File: config.mk
export PLATFORM = ihp-sg13g2
export DESIGN_NAME = stack_spill_cache_flat
export DESIGN_NICKNAME = d
export VERILOG_FILES = /design/src/rtl/stack_spill_cache_pkg.sv /design/src/rtl/stack_spill_cache_if.sv /design/src/rtl/stack_cache_ring.sv /design/src/rtl/stack_spill_cache.sv /design/src/flat_wrapper.sv
export SDC_FILE = /design/constraint.sdc
export NUM_CORES = 1
export LEC_CHECK = 0
export ABC_AREA = 1
export BUFFER_PORTS_ARGS = -buffer_cell sg13g2_buf_2
export CAP_MARGIN = 40
export CORE_ASPECT_RATIO = 1.75
export CORE_MARGIN = 24
export CORE_UTILIZATION = 60
export CTS_BUF_LIST = sg13g2_buf_8
export CTS_CLUSTER_SIZE = 5
export DETAILED_ROUTE_END_ITERATION = 16
export MAX_ROUTING_LAYER = Metal4
export PLACE_DENSITY_LB_ADDON = 0.05
export SLEW_MARGIN = 20
export SYNTH_ARGS = -nofsm -noshare
export SYNTH_HDL_FRONTEND = slang
export SYNTH_SLANG_ARGS = --single-unit
File: constraint.sdc
create_clock -name clk -period 2.6 [get_ports clk]
set_input_delay 0.26 -clock clk [delete_from_list [all_inputs] [get_ports clk]]
set_output_delay 0.26 -clock clk [all_outputs]
set_load 0.03 [all_outputs]
File: src/rtl/stack_spill_cache_pkg.sv
// Shared constants for the spill-cached stack: FSM state encodings and op decode.
package stack_spill_cache_pkg;

  typedef logic [1:0] state_t;
  localparam state_t IDLE  = 2'd0;
  localparam state_t SPILL = 2'd1;
  localparam state_t FILL  = 2'd2;

  typedef logic [1:0] op_t;
  localparam op_t OP_NONE    = 2'd0;
  localparam op_t OP_PUSH    = 2'd1;
  localparam op_t OP_POP     = 2'd2;
  localparam op_t OP_REPLACE = 2'd3;

  // change & ~dec & ~update is deliberately a no-op.
  function automatic op_t decode_op(input logic change, input logic dec, input logic update);
    if (change && dec)     return OP_POP;
    if (change && update)  return OP_PUSH;
    if (!change && update) return OP_REPLACE;
    return OP_NONE;
  endfunction

endpackage

File: src/rtl/stack_spill_cache_if.sv
// Single-port spill memory handshake: the stack is master, the memory is slave.
interface stack_spill_cache_if #(
  parameter int WIDTH  = 16,
  parameter int MEM_AW = 8
);
  logic              mem_req;
  logic              mem_we;
  logic [MEM_AW-1:0] mem_addr;
  logic [WIDTH-1:0]  mem_wdata;
  logic [WIDTH-1:0]  mem_rdata;
  logic              mem_ack;

  modport master (output mem_req, mem_we, mem_addr, mem_wdata, input mem_rdata, mem_ack);
  modport slave  (input mem_req, mem_we, mem_addr, mem_wdata, output mem_rdata, mem_ack);
endinterface

File: src/rtl/stack_cache_ring.sv
// Circular register file holding the newest CACHE_DEPTH stack entries.
module stack_cache_ring #(
  parameter int WIDTH       = 16,
  parameter int CACHE_DEPTH = 4,
  localparam int PW         = $clog2(CACHE_DEPTH),
  localparam int CNT_W      = PW + 1
) (
  input  logic             clk,
  input  logic             reset,
  input  logic             push,
  input  logic             pop,
  input  logic             replace,
  input  logic             fill_bottom,
  input  logic             drop_oldest,
  input  logic [WIDTH-1:0] d,
  input  logic [WIDTH-1:0] fill_data,
  output logic [WIDTH-1:0] top,
  output logic [WIDTH-1:0] oldest,
  output logic [CNT_W-1:0] cnt
);

  logic [WIDTH-1:0] ring [CACHE_DEPTH];
  logic [PW-1:0]    head;

  // NOTE: the data array has no reset; cnt==0 marks every slot invalid, so
  // clearing it would only cost flops/muxes without changing behaviour.
  always_ff @(posedge clk) begin
    if (push)             ring[head + PW'(1)] <= d;
    else if (replace)     ring[head]          <= d;
    else if (fill_bottom) ring[head - PW'(cnt)] <= fill_data;
  end

  always_ff @(posedge clk) begin
    if (reset) begin
      head <= '0;
      cnt  <= '0;
    end else if (push) begin
      head <= head + PW'(1);
      cnt  <= cnt + CNT_W'(1);
    end else if (pop) begin
      head <= head - PW'(1);
      cnt  <= cnt - CNT_W'(1);
    end else if (fill_bottom) begin
      cnt  <= cnt + CNT_W'(1);
    end else if (drop_oldest) begin
      cnt  <= cnt - CNT_W'(1);
    end
  end

  assign top    = (cnt == '0) ? '0 : ring[head];
  assign oldest = ring[head - PW'(cnt - CNT_W'(1))];

endmodule

File: src/rtl/stack_spill_cache.sv
// Stack with a register-ring cache that spills/fills its oldest entries to external memory.
module stack_spill_cache
  import stack_spill_cache_pkg::*;
#(
  parameter int WIDTH       = 16,
  parameter int CACHE_DEPTH = 4,
  parameter int MEM_DEPTH   = 256,
  parameter int MEM_AW      = $clog2(MEM_DEPTH),
  parameter int DEPTH_W     = $clog2(CACHE_DEPTH + MEM_DEPTH + 1)
) (
  input  logic               clk,
  input  logic               reset,
  input  logic [WIDTH-1:0]   D,
  input  logic               dec,
  input  logic               change,
  input  logic               update,
  input  logic               clear_err,
  output logic [WIDTH-1:0]   Q,
  output logic               stall,
  output logic [DEPTH_W-1:0] depth,
  output logic               overflow,
  output logic               underflow,
  stack_spill_cache_if.master mem_bus
);

  localparam int CNT_W = $clog2(CACHE_DEPTH) + 1;
  localparam int SP_W  = MEM_AW + 1;

  state_t            state;
  op_t               op;
  logic [CNT_W-1:0]  cache_cnt;
  logic [SP_W-1:0]   spilled;
  logic [SP_W-1:0]   spilled_m1;
  logic [WIDTH-1:0]  oldest;
  logic              is_push, is_pop, is_replace;
  logic              cache_full, stack_full, stack_empty;
  logic              need_spill, need_fill, accept;
  logic              req_q, we_q;
  logic [MEM_AW-1:0] addr_q;
  logic [WIDTH-1:0]  wdata_q;

  assign op          = decode_op(change, dec, update);
  assign is_push     = (op == OP_PUSH);
  assign is_pop      = (op == OP_POP);
  assign is_replace  = (op == OP_REPLACE);
  assign spilled_m1  = spilled - SP_W'(1);

  // cache_cnt is never 0 while anything is spilled, so it alone decides emptiness.
  assign cache_full  = (cache_cnt == CNT_W'(CACHE_DEPTH));
  assign stack_full  = cache_full && (spilled == SP_W'(MEM_DEPTH));
  assign stack_empty = (cache_cnt == '0);
  assign need_spill  = is_push && cache_full && (spilled < SP_W'(MEM_DEPTH));
  assign need_fill   = is_pop && (cache_cnt == CNT_W'(1)) && (spilled != '0);
  assign stall       = (state != IDLE) || need_spill || need_fill;
  assign accept      = !stall;

  stack_cache_ring #(
    .WIDTH      (WIDTH),
    .CACHE_DEPTH(CACHE_DEPTH)
  ) u_ring (
    .clk        (clk),
    .reset      (reset),
    .push       (accept && is_push && !stack_full),
    .pop        (accept && is_pop && !stack_empty),
    .replace    (accept && is_replace && !stack_empty),
    .fill_bottom(state == FILL && mem_bus.mem_ack),
    .drop_oldest(state == SPILL && mem_bus.mem_ack),
    .d          (D),
    .fill_data  (mem_bus.mem_rdata),
    .top        (Q),
    .oldest     (oldest),
    .cnt        (cache_cnt)
  );

  // A new error in the same cycle as clear_err wins, so the flag stays set.
  always_ff @(posedge clk) begin
    if (reset) begin
      overflow  <= 1'b0;
      underflow <= 1'b0;
    end else begin
      overflow  <= (overflow && !clear_err) || (accept && is_push && stack_full);
      underflow <= (underflow && !clear_err) ||
                   (accept && (is_pop || is_replace) && stack_empty);
    end
  end

  always_ff @(posedge clk) begin
    if (reset) begin
      state   <= IDLE;
      spilled <= '0;
      req_q   <= 1'b0;
      we_q    <= 1'b0;
      addr_q  <= '0;
      wdata_q <= '0;
    end else begin
      case (state)
        IDLE: begin
          if (need_spill) begin
            state   <= SPILL;
            req_q   <= 1'b1;
            we_q    <= 1'b1;
            addr_q  <= spilled[MEM_AW-1:0];
            wdata_q <= oldest;
          end else if (need_fill) begin
            state   <= FILL;
            req_q   <= 1'b1;
            we_q    <= 1'b0;
            addr_q  <= spilled_m1[MEM_AW-1:0];
          end
        end
        SPILL: if (mem_bus.mem_ack) begin
          state   <= IDLE;
          req_q   <= 1'b0;
          we_q    <= 1'b0;
          spilled <= spilled + SP_W'(1);
        end
        FILL: if (mem_bus.mem_ack) begin
          state   <= IDLE;
          req_q   <= 1'b0;
          spilled <= spilled_m1;
        end
        default: begin
          state <= IDLE;
          req_q <= 1'b0;
        end
      endcase
    end
  end

  assign depth             = DEPTH_W'(cache_cnt) + DEPTH_W'(spilled);
  assign mem_bus.mem_req   = req_q;
  assign mem_bus.mem_we    = we_q;
  assign mem_bus.mem_addr  = addr_q;
  assign mem_bus.mem_wdata = wdata_q;

endmodule

File: src/flat_wrapper.sv
// flat-port wrapper written by rule: the top's interface ports become plain ports
module stack_spill_cache_flat import stack_spill_cache_pkg::*;
#(
  parameter int WIDTH       = 16,
  parameter int CACHE_DEPTH = 4,
  parameter int MEM_DEPTH   = 256,
  parameter int MEM_AW      = $clog2(MEM_DEPTH),
  parameter int DEPTH_W     = $clog2(CACHE_DEPTH + MEM_DEPTH + 1)
)
  (clk, reset, D, dec, change, update, clear_err, Q, stall, depth, overflow, underflow, mem_bus_mem_req, mem_bus_mem_we, mem_bus_mem_addr, mem_bus_mem_wdata, mem_bus_mem_rdata, mem_bus_mem_ack);
  stack_spill_cache_if #(.WIDTH(WIDTH), .MEM_AW(MEM_AW)) mem_bus_i ();
  input  logic clk;
  input  logic reset;
  input  logic [WIDTH-1:0] D;
  input  logic dec;
  input  logic change;
  input  logic update;
  input  logic clear_err;
  output logic [WIDTH-1:0] Q;
  output logic stall;
  output logic [DEPTH_W-1:0] depth;
  output logic overflow;
  output logic underflow;
  output wire logic [$bits(mem_bus_i.mem_req)-1:0] mem_bus_mem_req;
  output wire logic [$bits(mem_bus_i.mem_we)-1:0] mem_bus_mem_we;
  output wire logic [$bits(mem_bus_i.mem_addr)-1:0] mem_bus_mem_addr;
  output wire logic [$bits(mem_bus_i.mem_wdata)-1:0] mem_bus_mem_wdata;
  input wire logic [$bits(mem_bus_i.mem_rdata)-1:0] mem_bus_mem_rdata;
  input wire logic [$bits(mem_bus_i.mem_ack)-1:0] mem_bus_mem_ack;
  assign mem_bus_mem_req = mem_bus_i.mem_req;
  assign mem_bus_mem_we = mem_bus_i.mem_we;
  assign mem_bus_mem_addr = mem_bus_i.mem_addr;
  assign mem_bus_mem_wdata = mem_bus_i.mem_wdata;
  assign mem_bus_i.mem_rdata = mem_bus_mem_rdata;
  assign mem_bus_i.mem_ack = mem_bus_mem_ack;
  stack_spill_cache #(.WIDTH(WIDTH), .CACHE_DEPTH(CACHE_DEPTH), .MEM_DEPTH(MEM_DEPTH), .MEM_AW(MEM_AW), .DEPTH_W(DEPTH_W)) u_core (.clk(clk), .reset(reset), .D(D), .dec(dec), .change(change), .update(update), .clear_err(clear_err), .Q(Q), .stall(stall), .depth(depth), .overflow(overflow), .underflow(underflow), .mem_bus(mem_bus_i));
endmodule
==> out/results.md, run 1 <==
- finished, violations left — outcome
- fanout limit — failing checks
- 4.266 ps — setup clock skew after layout
- 49 — Site Rows
- 0 ps — TNS Setup
- 4.326 mW — Pint
- 0.1761 — fraction of final layout cells with drive strength greater than 1
- in -> reg — kind of path behind the tightest hold check
- 0 — max cap viols
- 0 — CTS-repair resized insts
- 6420 — via count of the first global-routing pass
- 0 — number of well taps
- 0 — Final Hold Violating Endpoints
- 469 — number of DRC violations after detailed-routing iteration 0
- 14.33 µm² — Mapped Avg Cell Area
- 0.1401 — gr usage total
- 4 — iteration count of the initial detailed-routing pass
- 424.0 nW — Lkg Pwr
- 110 — number of storage elements in the synthesis netlist
- 10.72 mV — largest voltage drop on the vdd net
- dfrbpq_1 — cell type of the slowest stage on the worst timing path
- nor2_2, nand4_1, nor3_2, nand3_1, a21oi_2, nand3_1, nand2_2, nor2b_1, a21oi_2, buf_1, buf_1, nand3_1, nand2_1 — cell chain of the critical path
- 1112 — nets
- 0.3493 — Switching Fraction
- 31 — count of different cell masters after synthesis
- 41.96 mm — global-route wire length before repair
- 110 — CTS Sinks
- 0 — DRC errors left
- 36620 µm² — Die Area
- 230 ps — Worst-Skew Late Latency
- 4 — H-Tree Depth
- 475.1 nW/µm² — power density relative to cell area
- 0 — overflow left after global routing
- 0 — number of setup violations in the final report
- 0.4457 — Seq/Total Area, Yosys
- 235.8 µm — vertical die dimension
- 329.5 ps — Tightest Pin Transition
- 0 — number of inserted diodes
- built — TritonCTS clock tree
- 0.501 — sequential power share
- 26.95 mm — final WL
- 0 — post-CTS setup-driven buffer insertion count
- 15.74% — Layout Area Growth over Synthesis
- 0.9151 — portion of the clock cycle consumed by the worst path in the final layout
- 220 ps — reg-to-reg slack, setup
- 92 — number of buffers added on ports
- 17 — pin count of the biggest net entering global routing
- 30 ps — Reg clk slew, reported paths
- 22.24 mm — Detailed Place HPWL
- nand3_1 — Most common cell on crit path
- 0.6099 — initial standard-cell utilization of the core
- 0 — Post-CTS Hold Buffers
- flop — Startpoint Class
- 2 — Max Root-Sink Buffers
- dfrbpq_1 — top flip-flop cell by instance count after synthesis
- 1 — number of max-fanout violations in the final report
- 1019 — filler instances
- 2.323 mW — Net Switching
- dfrbpq_1 (110), tiehi (110), nand2_1 (107), a21oi_1 (99), buf_2 (93) — commonest cells after routing, fill and taps aside
- 420.3 MHz — maximum clock frequency
- 155.3 µm — Die X-Extent
- 0 — Pins Over Slew Limit
- flop — element type at the critical path end
- 0 — number of antenna violations at the first check in global routing
- 93 — number of top-level pins
- 12090 µm² — netlist area before placement
- 8 — biggest fanout along the worst timing path
- 6.649 mW — Overall Power
- 2710 ps — Req. time, crit path
- 250 ps — critical path's largest stage delay
- 6.019 — routed vias/inst
- 0.368 — Logic pwr share
- 6458 — via total after detailed routing
- buf_8 — clock root buffer
- 0.131 — clock share of power
- 0.6938 — routability cong.
- 19830 µm² — Core Area
- 0.8686 — worst slew margin relative to its limit
- 25.11 µm — per-cell routed wire length
- 1 — warning count from the yosys run
- 17 — TritonCTS buffer count
- reg -> reg — start-to-end type of the worst setup path
- false — setup repair after global routing missed its margin
- 844 — post-synthesis instance total
- 0 — Final ANT Viol Nets
- 2379 ps — final worst path period need
- 2490 ps — arrival time of the worst setup path
flip-flops by register name, indices dropped and copies added (netlist names), named ones only:
signal	flops
u_core.u_ring.cnt	3
u_core.mem_bus.mem_wdata	16
u_core.u_ring.head	2
u_core.mem_bus.mem_req	1
u_core.mem_bus.mem_addr	8
u_core.underflow	1
u_core.state	2
u_core.spilled	9
u_core.mem_bus.mem_we	1
u_core.overflow	1
u_core.u_ring.ring	64
cell usage after synthesis (4+ instances only):
cell	number	area [µm²]
xnor2_1	17	246.8
buf_1	30	217.7
a221oi_1	18	261.3
inv_1	88	479.0
nor2_1	41	297.6
xor2_1	6	87.09
nand3_1	75	680.4
buf_2	18	163.3
nand2_1	107	776.6
a21oi_1	99	898.1
buf_8	9	212.3
dfrbpq_1	110	5389
nand2_2	68	740.3
nor2_2	4	43.55
nor3_1	21	190.5
o21ai_1	92	834.6
mux2_1	16	290.3
layer usage:
layer	routed length, µm	GRT usage	vias to the layer above	part of all wire
Metal1	-	-	3231	-
Metal2	14280	0.2732	2921	0.53
Metal3	10500	0.1351	306	0.39
Metal4	2170	0.01361	0	0.081
Metal5	0	-	-	0
final timing paths:
check                                           start                                   to  cells past startpoint
setup / recovery       u_core.spilled[1]$_SDFFE_PP0P_   u_core.u_ring.ring[2][5]$_DFFE_PP_                     13
hold reg to reg   u_core.u_ring.ring[2][14]$_DFFE_PP_  u_core.u_ring.ring[2][14]$_DFFE_PP_                      2
hold / removal                                  reset           u_core.overflow$_SDFF_PP0_                      2
setup reg to reg       u_core.spilled[1]$_SDFFE_PP0P_   u_core.u_ring.ring[2][5]$_DFFE_PP_                     13
through the flow:
stage	worst slack [ps]	hold WS (ps)	cells	utilization	instance area, µm²
3_3_place_gp	425.4	277.9	1054	0.6851	13580
5_1_grt	48.24	146.3	1073	0.7059	13990
4_1_cts	284.0	150.6	1073	0.7059	13990
3_5_place_dp	312.1	281.0	1054	0.6851	13580
6_report	220.7	162.4	1073	0.7059	13990
2_1_floorplan	836.9	265.6	953	-	12880
final cells by class:
type	instances	area [µm²]	share of cell area
clock buffers	17	401.0	0.02865
clock inverters	2	10.89	0.0007779
inverters	90	493.5	0.03527
multi-input cells	583	5565	0.3976
flip-flops and latches	110	5389	0.3851
tie cells	110	798.3	0.05705
repair buffers	161	1337	0.09555
critical path: cells and delay by family, from the launching register on:
| family | cells | cell delay (ps) |
|---|---|---|
| AND/OR/NAND/NOR | 9 | 1270 |
| buffers and inverters | 2 | 410 |
| AO/OA/AOI/OAI | 2 | 310 |
| flip-flops | 1 | 250 |
power groups by stage:
stage	Combinational (mW)	Clock (mW)	Sequential, mW
floorplan	1.84	0	3.25
CTS	2.43	0.888	3.33
detailed placement	2.41	0	3.35
finish	2.45	0.873	3.33
global placement	2.34	0	3.33
global route	2.71	0.946	3.37
cells by family (layout without fill, tap and decap cells):
group	Yosys count	count (layout)	share of synthesized area
mux	16	16	0.02401
buf+inv	150	270	0.09349
simple gates	331	331	0.2393
compound gates	213	213	0.1693
flops	110	110	0.4457
xor+xnor	23	23	0.02761
other cells	1	110	0.0006002
No activity file was read; power rests on OpenSTA's default activity.
==> inputs of run 2 (changes only) <==
--- a/config.mk
+++ b/config.mk
@@ -16,6 +16,7 @@
 export DETAILED_ROUTE_END_ITERATION = 16
 export MAX_ROUTING_LAYER = Metal4
 export PLACE_DENSITY_LB_ADDON = 0.05
+export SETUP_SLACK_MARGIN = 0.3
 export SLEW_MARGIN = 20
 export SYNTH_ARGS = -nofsm -noshare
 export SYNTH_HDL_FRONTEND = slang
==> run 2 against run 1 <==
  * The run still ends with fanout limit unresolved
  * Sequential power barely moved
  * Via count rose by 1.9%
  * Clock power about the same
  * Register-to-register slack improved by 140 ps
  * Global-route usage about the same
  * Critical path type unchanged
  * Largest power group unchanged
==> out/results.md, run 2 (synthesis gave the netlist of run 1 again) <==
- 0.6099 — initial standard-cell utilization of the core, unchanged
- 360 ps — reg-to-reg slack, setup, +140 ps
- reg -> reg — start-to-end type of the worst setup path
- flop — Startpoint Class
- 0.8621 — portion of the clock cycle consumed by the worst path in the final layout, -0.05303
- dfrbpq_1 — cell type of the slowest stage on the worst timing path
- 0 — number of well taps, unchanged
- 1126 — nets, +1.3%
- 16.76% — Layout Area Growth over Synthesis
- 27.25 mm — final WL, +1.1%
- 30 ps — Reg clk slew, reported paths, about the same
- 14.29 mm — wire length on Metal2, +0.11%
- nor2_2, nand4_1, nor3_2, nand3_1, nand2_2, nand4_1, buf_1, nand2_1, nand2_2, a21oi_2, buf_2, buf_1, nand3_1, nand2_1 — cell chain of the critical path
- 19830 µm² — Core Area, unchanged
- 4 — iteration count of the initial detailed-routing pass, unchanged
- 4 — H-Tree Depth, unchanged
- 0.6938 — routability cong., unchanged
- 0 — max cap viols, unchanged
- reset — worst hold start
- 0 — DRC errors left, unchanged
- 2.442 mm — DR WL Metal4, +13%
- 0.1403 — gr usage total, about the same
- 235.8 µm — vertical die dimension, unchanged
- finished, violations left — outcome
- 0 — Final ANT Viol Nets, unchanged
- 230 ps — Worst-Skew Late Latency, about the same
- in -> reg — kind of path behind the tightest hold check
- 22.24 mm — Detailed Place HPWL, unchanged
- 0 — Post-CTS Hold Buffers, unchanged
- 17 — TritonCTS buffer count, unchanged
- 2710 ps — Req. time, crit path, about the same
- true — setup repair after global routing missed its margin
- 312.1 ps — Place WS, unchanged
- built — TritonCTS clock tree
- 110 — CTS Sinks, unchanged
- 3 — critical path buffer and inverter count, +1
- buf_8 — clock root buffer
- 0 — number of setup violations in the final report, unchanged
- 64 — flip-flop count of the largest register after layout, unchanged
- 418.3 nW — Lkg Pwr, -1.3%
- dfrbpq_1 (110), tiehi (110), nand2_1 (107), buf_2 (101), a21oi_1 (99) — commonest cells after routing, fill and taps aside
- 6578 — via total after detailed routing, +1.9%
- 36620 µm² — Die Area, unchanged
- 6427 — via count of the first global-routing pass, +0.11%
- 474.0 nW/µm² — power density relative to cell area, -0.23%
- fanout limit — failing checks
- 0 — Final Hold Violating Endpoints, unchanged
- 25.07 µm — per-cell routed wire length, -0.18%
- 260 ps — critical path's largest stage delay, about the same
- simple AND/OR/NAND/NOR gates — Largest delay share family, worst path
- 2 — Max Root-Sink Buffers, unchanged
- 17 — pin count of the biggest net entering global routing, unchanged
- 1087 — count of non-filler cells in the finished layout, +1.3%
- 13580 µm² — placed cell areas, unchanged
- 0.8800 — worst slew margin relative to its limit, +0.01145
- u_core.spilled[1]$_SDFFE_PP0P_ — launching point of the worst reg2reg path
- 0 — Pins Over Slew Limit, unchanged
- 0 — overflow left after global routing, unchanged
- 8 — biggest fanout along the worst timing path, unchanged
- 447 — number of DRC violations after detailed-routing iteration 0, -4.7%
- 42.00 mm — global-route wire length before repair, about the same
- 446.1 MHz — maximum clock frequency, +6.2%
- 2241 ps — final worst path period need, -137.9 ps
- 300.8 ps — Tightest Pin Transition, -28.71 ps
- 8.716 mV — largest voltage drop on the vdd net, -19%
- 1014 — filler instances, -0.49%
- 1054 — count of placed standard cells including taps, unchanged
- 358.6 ps — Worst Slack Setup Final, +137.9 ps
- u_core.overflow$_SDFF_PP0_ — endpoint of the worst hold path
- 0 — number of inserted diodes, unchanged
- 2350 ps — arrival time of the worst setup path, -140 ps
- u_core.u_ring.ring[2][5]$_DFFE_PP_ — endpoint of the worst register-to-register path
- 0.1822 — fraction of final layout cells with drive strength greater than 1, +0.006011
- 14 — depth of the worst register-to-register path, +1
- 155.3 µm — Die X-Extent, unchanged
- u_core.u_ring.ring — register name with the most flops
- 2 — hold-critical path depth, unchanged
- 1 — number of max-fanout violations in the final report, unchanged
- 49 — Site Rows, unchanged
- 6.052 — routed vias/inst, +0.55%
- 93 — number of top-level pins, unchanged
- 14120 µm² — final std cell area, no fill, +0.88%
- 10.52 mm — Metal3 routed WL, +0.15%
- 0 — number of antenna violations at the first check in global routing, unchanged
- 0 ps — TNS Setup, unchanged
- 4.328 ps — setup clock skew after layout, +0.06217 ps
- 92 — number of buffers added on ports, unchanged
- flop — element type at the critical path end
==> run 2: how the worst max path moves through the flow <==
stage | cells past startpoint | startpoint | to | slack, ps
6_report | 14 | u_core.spilled[1]$_SDFFE_PP0P_ | u_core.u_ring.ring[2][5]$_DFFE_PP_ | 360
5_1_grt | 14 | u_core.spilled[2]$_SDFFE_PP0P_ | u_core.u_ring.ring[2][5]$_DFFE_PP_ | 270
4_1_cts | 13 | u_core.u_ring.cnt[0]$_SDFFE_PP0P_ | u_core.u_ring.ring[2][5]$_DFFE_PP_ | 330
3_5_place_dp | 13 | u_core.spilled[1]$_SDFFE_PP0P_ | u_core.u_ring.ring[2][5]$_DFFE_PP_ | 310
3_3_place_gp | 14 | dec | u_core.u_ring.ring[2][5]$_DFFE_PP_ | 430
2_1_floorplan | 16 | u_core.spilled[0]$_SDFFE_PP0P_ | u_core.u_ring.ring[0][14]$_DFFE_PP_ | 840
==> run 2: cell type report <==
class	instances	area, µm²	area share
clock buffers	17	401.0	0.02840
clock inverters	2	10.89	0.0007711
inverters	90	493.5	0.03496
multi-input cells	583	5572	0.3947
flip-flops and latches	110	5389	0.3817
tie cells	110	798.3	0.05655
repair buffers	175	1453	0.1029
==> run 2: metal layers <==
| layer | up-vias | track usage | share of wire |
|---|---|---|---|
| Metal1 | 3259 | - | - |
| Metal2 | 2960 | 0.2734 | 0.52 |
| Metal3 | 359 | 0.1352 | 0.39 |
| Metal4 | 0 | 0.01361 | 0.090 |
| Metal5 | - | - | 0 |
==> run 2: through the flow <==
step / total power, mW / util / hold WS, ps
6_report: 6.692 / 0.7121 / 162.5
5_1_grt: 7.068 / 0.7121 / 146.3
3_3_place_gp: 5.664 / 0.6851 / 277.9
3_5_place_dp: 5.761 / 0.6851 / 281.0
4_1_cts: 6.647 / 0.7062 / 150.6
2_1_floorplan: 5.091 / - / 265.6
==> run 2: report_power, final <==
group	total, mW	switching (mW)	internal [mW]
clock network	0.874	0.395	0.479
logic	2.49	1.65	0.836
registers	3.33	0.292	3.04
==> run 2: what timing repair did <==
item                                    CTS  global route
pin swaps                                 0             3
setup buffers                             1            13
resized for setup                         0             9
endpoints found under the setup margin    3            65
==> run 2: worst reg2reg max path: cells and delay by family, from the launching register on <==
family / cells / stage delay (ps)
compound gates: 1 / 160
buf+inv: 3 / 470
flops: 1 / 260
simple gates: 10 / 1230
==> inputs of run 3 (changes only) <==
--- a/config.mk
+++ b/config.mk
@@ -6,7 +6,6 @@
 export NUM_CORES = 1
 export LEC_CHECK = 0
 export ABC_AREA = 1
-export BUFFER_PORTS_ARGS = -buffer_cell sg13g2_buf_2
 export CAP_MARGIN = 40
 export CORE_ASPECT_RATIO = 1.75
 export CORE_MARGIN = 24
@@ -14,6 +13,7 @@
 export CTS_BUF_LIST = sg13g2_buf_8
 export CTS_CLUSTER_SIZE = 5
 export DETAILED_ROUTE_END_ITERATION = 16
+export DONT_BUFFER_PORTS = 1
 export MAX_ROUTING_LAYER = Metal4
 export PLACE_DENSITY_LB_ADDON = 0.05
 export SETUP_SLACK_MARGIN = 0.3
==> run 3 against run 2 <==
  * Clock skew grew 7.9 ps
  * Worst setup slack gained 61 ps
  * Worst hold slack lost 84 ps
  * Design area shrank 4.9%
  * Wire length shrank 1.7%
  * Count of clock-buffer cells in the layout is the same
  * Highest routed layer unchanged
  * Clock power grew 1%
  * Final cell count shrank 7.4%
  * The run still ends with fanout limit unresolved
  * Largest power group unchanged
  * Flip-flop and latch count is the same
  * Sequential share of layout area grew 2.0 points
  * Die area is the same
==> out/results.md, run 3 (synthesis gave the netlist of run 1 again) <==
- 6.201 — routed vias/inst, +2.5%
- 457.0 nW — Lkg Pwr, +9.2%
- 383.7 ps — Tightest Pin Transition, +82.92 ps
- 13420 µm² — final std cell area, no fill, -4.9%
- u_core.u_ring.ring[1][10]$_DFFE_PP_ — endpoint of the worst register-to-register path
- 235.8 µm — vertical die dimension, unchanged
- 0 — DRC errors left, unchanged
- 36620 µm² — Die Area, unchanged
- 0 — Pins Over Slew Limit, unchanged
- 2 — Max Root-Sink Buffers, unchanged
- 6244 — via total after detailed routing, -5.1%
- inv_2, nand4_1, nor3_2, nand3_1, nand2_2, nand2_2, nor2_1, nand3_1, nor2b_1, nor2b_2, buf_2, nand2_2, buf_2, nand2_2, nand2_2 — cell chain of the critical path
- 537 — number of DRC violations after detailed-routing iteration 0, +20%
- 1 — number of max-fanout violations in the final report, unchanged
- 419.8 ps — Worst Slack Setup Final, +61.28 ps
- 93 — number of top-level pins, unchanged
- 0.3527 — Switching Fraction, +0.003081
- 0 — max cap viols, unchanged
- 0.8470 — worst slew margin relative to its limit, -0.03307
- 12770 µm² — placed cell areas, -6.0%
- tiehi — most common cell after layout, fill and taps aside
- 14.03 mm — wire length on Metal2, -1.9%
- 26.59 µm — per-cell routed wire length, +6.1%
- 17 — pin count of the biggest net entering global routing, unchanged
- built — TritonCTS clock tree
- 5886 — via count of the first global-routing pass, -8.4%
- finished, violations left — outcome
- 0 — number of well taps, unchanged
- 6.655 mW — Overall Power, -0.55%
- reg -> reg — start-to-end type of the worst setup path
- nand2_2 — Most common cell on crit path
- 19830 µm² — Core Area, unchanged
- 10.50 mm — Metal3 routed WL, -0.12%
- in -> reg — kind of path behind the tightest hold check
- 6.534 mV — largest voltage drop on the vdd net, -25%
- 0 — Final ANT Viol Nets, unchanged
- 0 — number of inserted diodes, unchanged
- 0 — number of antenna violations at the first check in global routing, unchanged
- fanout limit — failing checks
- 155.3 µm — Die X-Extent, unchanged
- 0.6742 — routability cong., -2.8%
- 4 — iteration count of the initial detailed-routing pass, unchanged
- 21.56 mm — Detailed Place HPWL, -3.0%
- 0.1385 — gr usage total, -0.001781
- 0 — number of buffers added on ports, -100%
- 8 — biggest fanout along the worst timing path, unchanged
- false — setup repair after global routing missed its margin
- tiehi (110), dfrbpq_1 (107), nand2_1 (105), a21oi_1 (99), o21ai_1 (92) — commonest cells after routing, fill and taps aside
- 420 ps — reg-to-reg slack, setup, +60 ps
- 0.8385 — portion of the clock cycle consumed by the worst path in the final layout, -0.02357
- 12.23 ps — setup clock skew after layout, +7.904 ps
- 0 — Final Hold Violating Endpoints, unchanged
- 4 — H-Tree Depth, unchanged
- 1046 — nets, -7.1%
- flop — Startpoint Class
- 192.3 ps — Place WS, -119.8 ps
- 0.1241 — fraction of final layout cells with drive strength greater than 1, -0.05802
- 458.7 MHz — maximum clock frequency, +2.8%
- 0 ps — TNS Setup, unchanged
- 2.347 mW — Net Switching, +0.32%
- 240 ps — critical path's largest stage delay, -20 ps
- u_core.u_ring.ring[1][10]$_DFFE_PP_ — Critical Path End
- 240 ps — Worst-Skew Late Latency, about the same
- dfrbpq_1 — cell type of the slowest stage on the worst timing path
- 0.6099 — initial standard-cell utilization of the core, unchanged
- 30 ps — Reg clk slew, reported paths, about the same
- 2.247 mm — DR WL Metal4, -8.0%
- 0 — overflow left after global routing, unchanged
- 1007 — count of non-filler cells in the finished layout, -7.4%
- 64 — flip-flop count of the largest register after layout, unchanged
- 0.133 — clock share of power, +0.002
- u_core.spilled[4]$_SDFFE_PP0P_ — launching instance or port of the critical path
- u_core.spilled[4]$_SDFFE_PP0P_ — launching point of the worst reg2reg path
- 0.362 — Logic pwr share, -0.010
- 0 — number of setup violations in the final report, unchanged
- buf_8 — clock root buffer
- 965 — count of placed standard cells including taps, -8.4%
- 0.505 — sequential power share, +0.007
- 11.00% — Layout Area Growth over Synthesis
- 4.307 mW — Pint, -1.0%
- 2180 ps — final worst path period need, -61.28 ps
- 110 — CTS Sinks, unchanged
- 2300 ps — arrival time of the worst setup path, -50 ps
- 26.78 mm — final WL, -1.7%
- 15 — depth of the worst register-to-register path, +1
- 1029 — filler instances, +1.5%
- flop — element type at the critical path end
- 495.8 nW/µm² — power density relative to cell area, +4.6%
- 17 — TritonCTS buffer count, unchanged
- 2720 ps — Req. time, crit path, about the same
- 40.72 mm — global-route wire length before repair, -3.1%
- 49 — Site Rows, unchanged
- u_core.u_ring.ring — register name with the most flops
run 3: changes by cell type in the layout (fill, tap and decap cells not counted), sizes merged:
cell	delta
buf	-80
run 3: worst max-delay path: cells and delay by family, from the launching register on:
family        cells  cell delay (ps)
simple gates     12             1470
flops             1              240
buf+inv           3              360
run 3: through the flow:
step / util / hold WS, ps
5_1_grt: 0.6769 / 46.68
3_5_place_dp: 0.6440 / 280.0
2_1_floorplan: - / 265.6
3_3_place_gp: 0.6440 / 278.4
4_1_cts: 0.6656 / 64.93
6_report: 0.6769 / 78.33
run 3: repair_timing:
item,CTS,global route
setup endpoints to repair,40,64
hold buffers,0,0
resized for setup,2,27
pin swaps,2,6
setup buffers,1,22
run 3: per-layer routing:
metal   global-route usage  part of all wire  vias up
Metal2              0.2693              0.52     2797
Metal1                   -                 -     3112
Metal3              0.1357              0.39      335
Metal4             0.01124             0.084        0
Metal5                   -                 0        -
run 3: power by group through the flow:
stage / Sequential [mW] / Clock [mW] / Combinational [mW]
after global placement: 3.36 / 0 / 2.21
after CTS: 3.36 / 0.901 / 2.29
after detailed placement: 3.38 / 0 / 2.27
final: 3.36 / 0.884 / 2.41
after global routing: 3.40 / 0.956 / 2.68
after floorplan: 3.25 / 0 / 1.84
run 3: how the worst min path moves through the flow:
stage / depth (start not counted) / end / slack [ps] / startpoint
floorplan: 2 / u_core.u_ring.ring[1][15]$_DFFE_PP_ / 270 / u_core.u_ring.ring[1][15]$_DFFE_PP_
global placement: 2 / u_core.u_ring.ring[2][9]$_DFFE_PP_ / 280 / u_core.u_ring.ring[2][9]$_DFFE_PP_
detailed placement: 2 / u_core.u_ring.ring[2][9]$_DFFE_PP_ / 280 / u_core.u_ring.ring[2][9]$_DFFE_PP_
CTS: 1 / u_core.overflow$_SDFF_PP0_ / 60 / reset
global route: 1 / u_core.mem_bus.mem_req$_SDFFE_PP0P_ / 50 / reset
finish: 1 / u_core.mem_bus.mem_req$_SDFFE_PP0P_ / 80 / reset
run 3: layout make-up:
type / instances / area [µm²] / area share
Multi-Input combinational cell: 583 / 5583 / 0.4160
Timing Repair Buffer: 95 / 738.5 / 0.05502
Clock buffer: 17 / 401.0 / 0.02988
Tie cell: 110 / 798.3 / 0.05948
Clock inverter: 2 / 10.89 / 0.0008111
Inverter: 90 / 495.3 / 0.03691
Sequential cell: 110 / 5394 / 0.4019
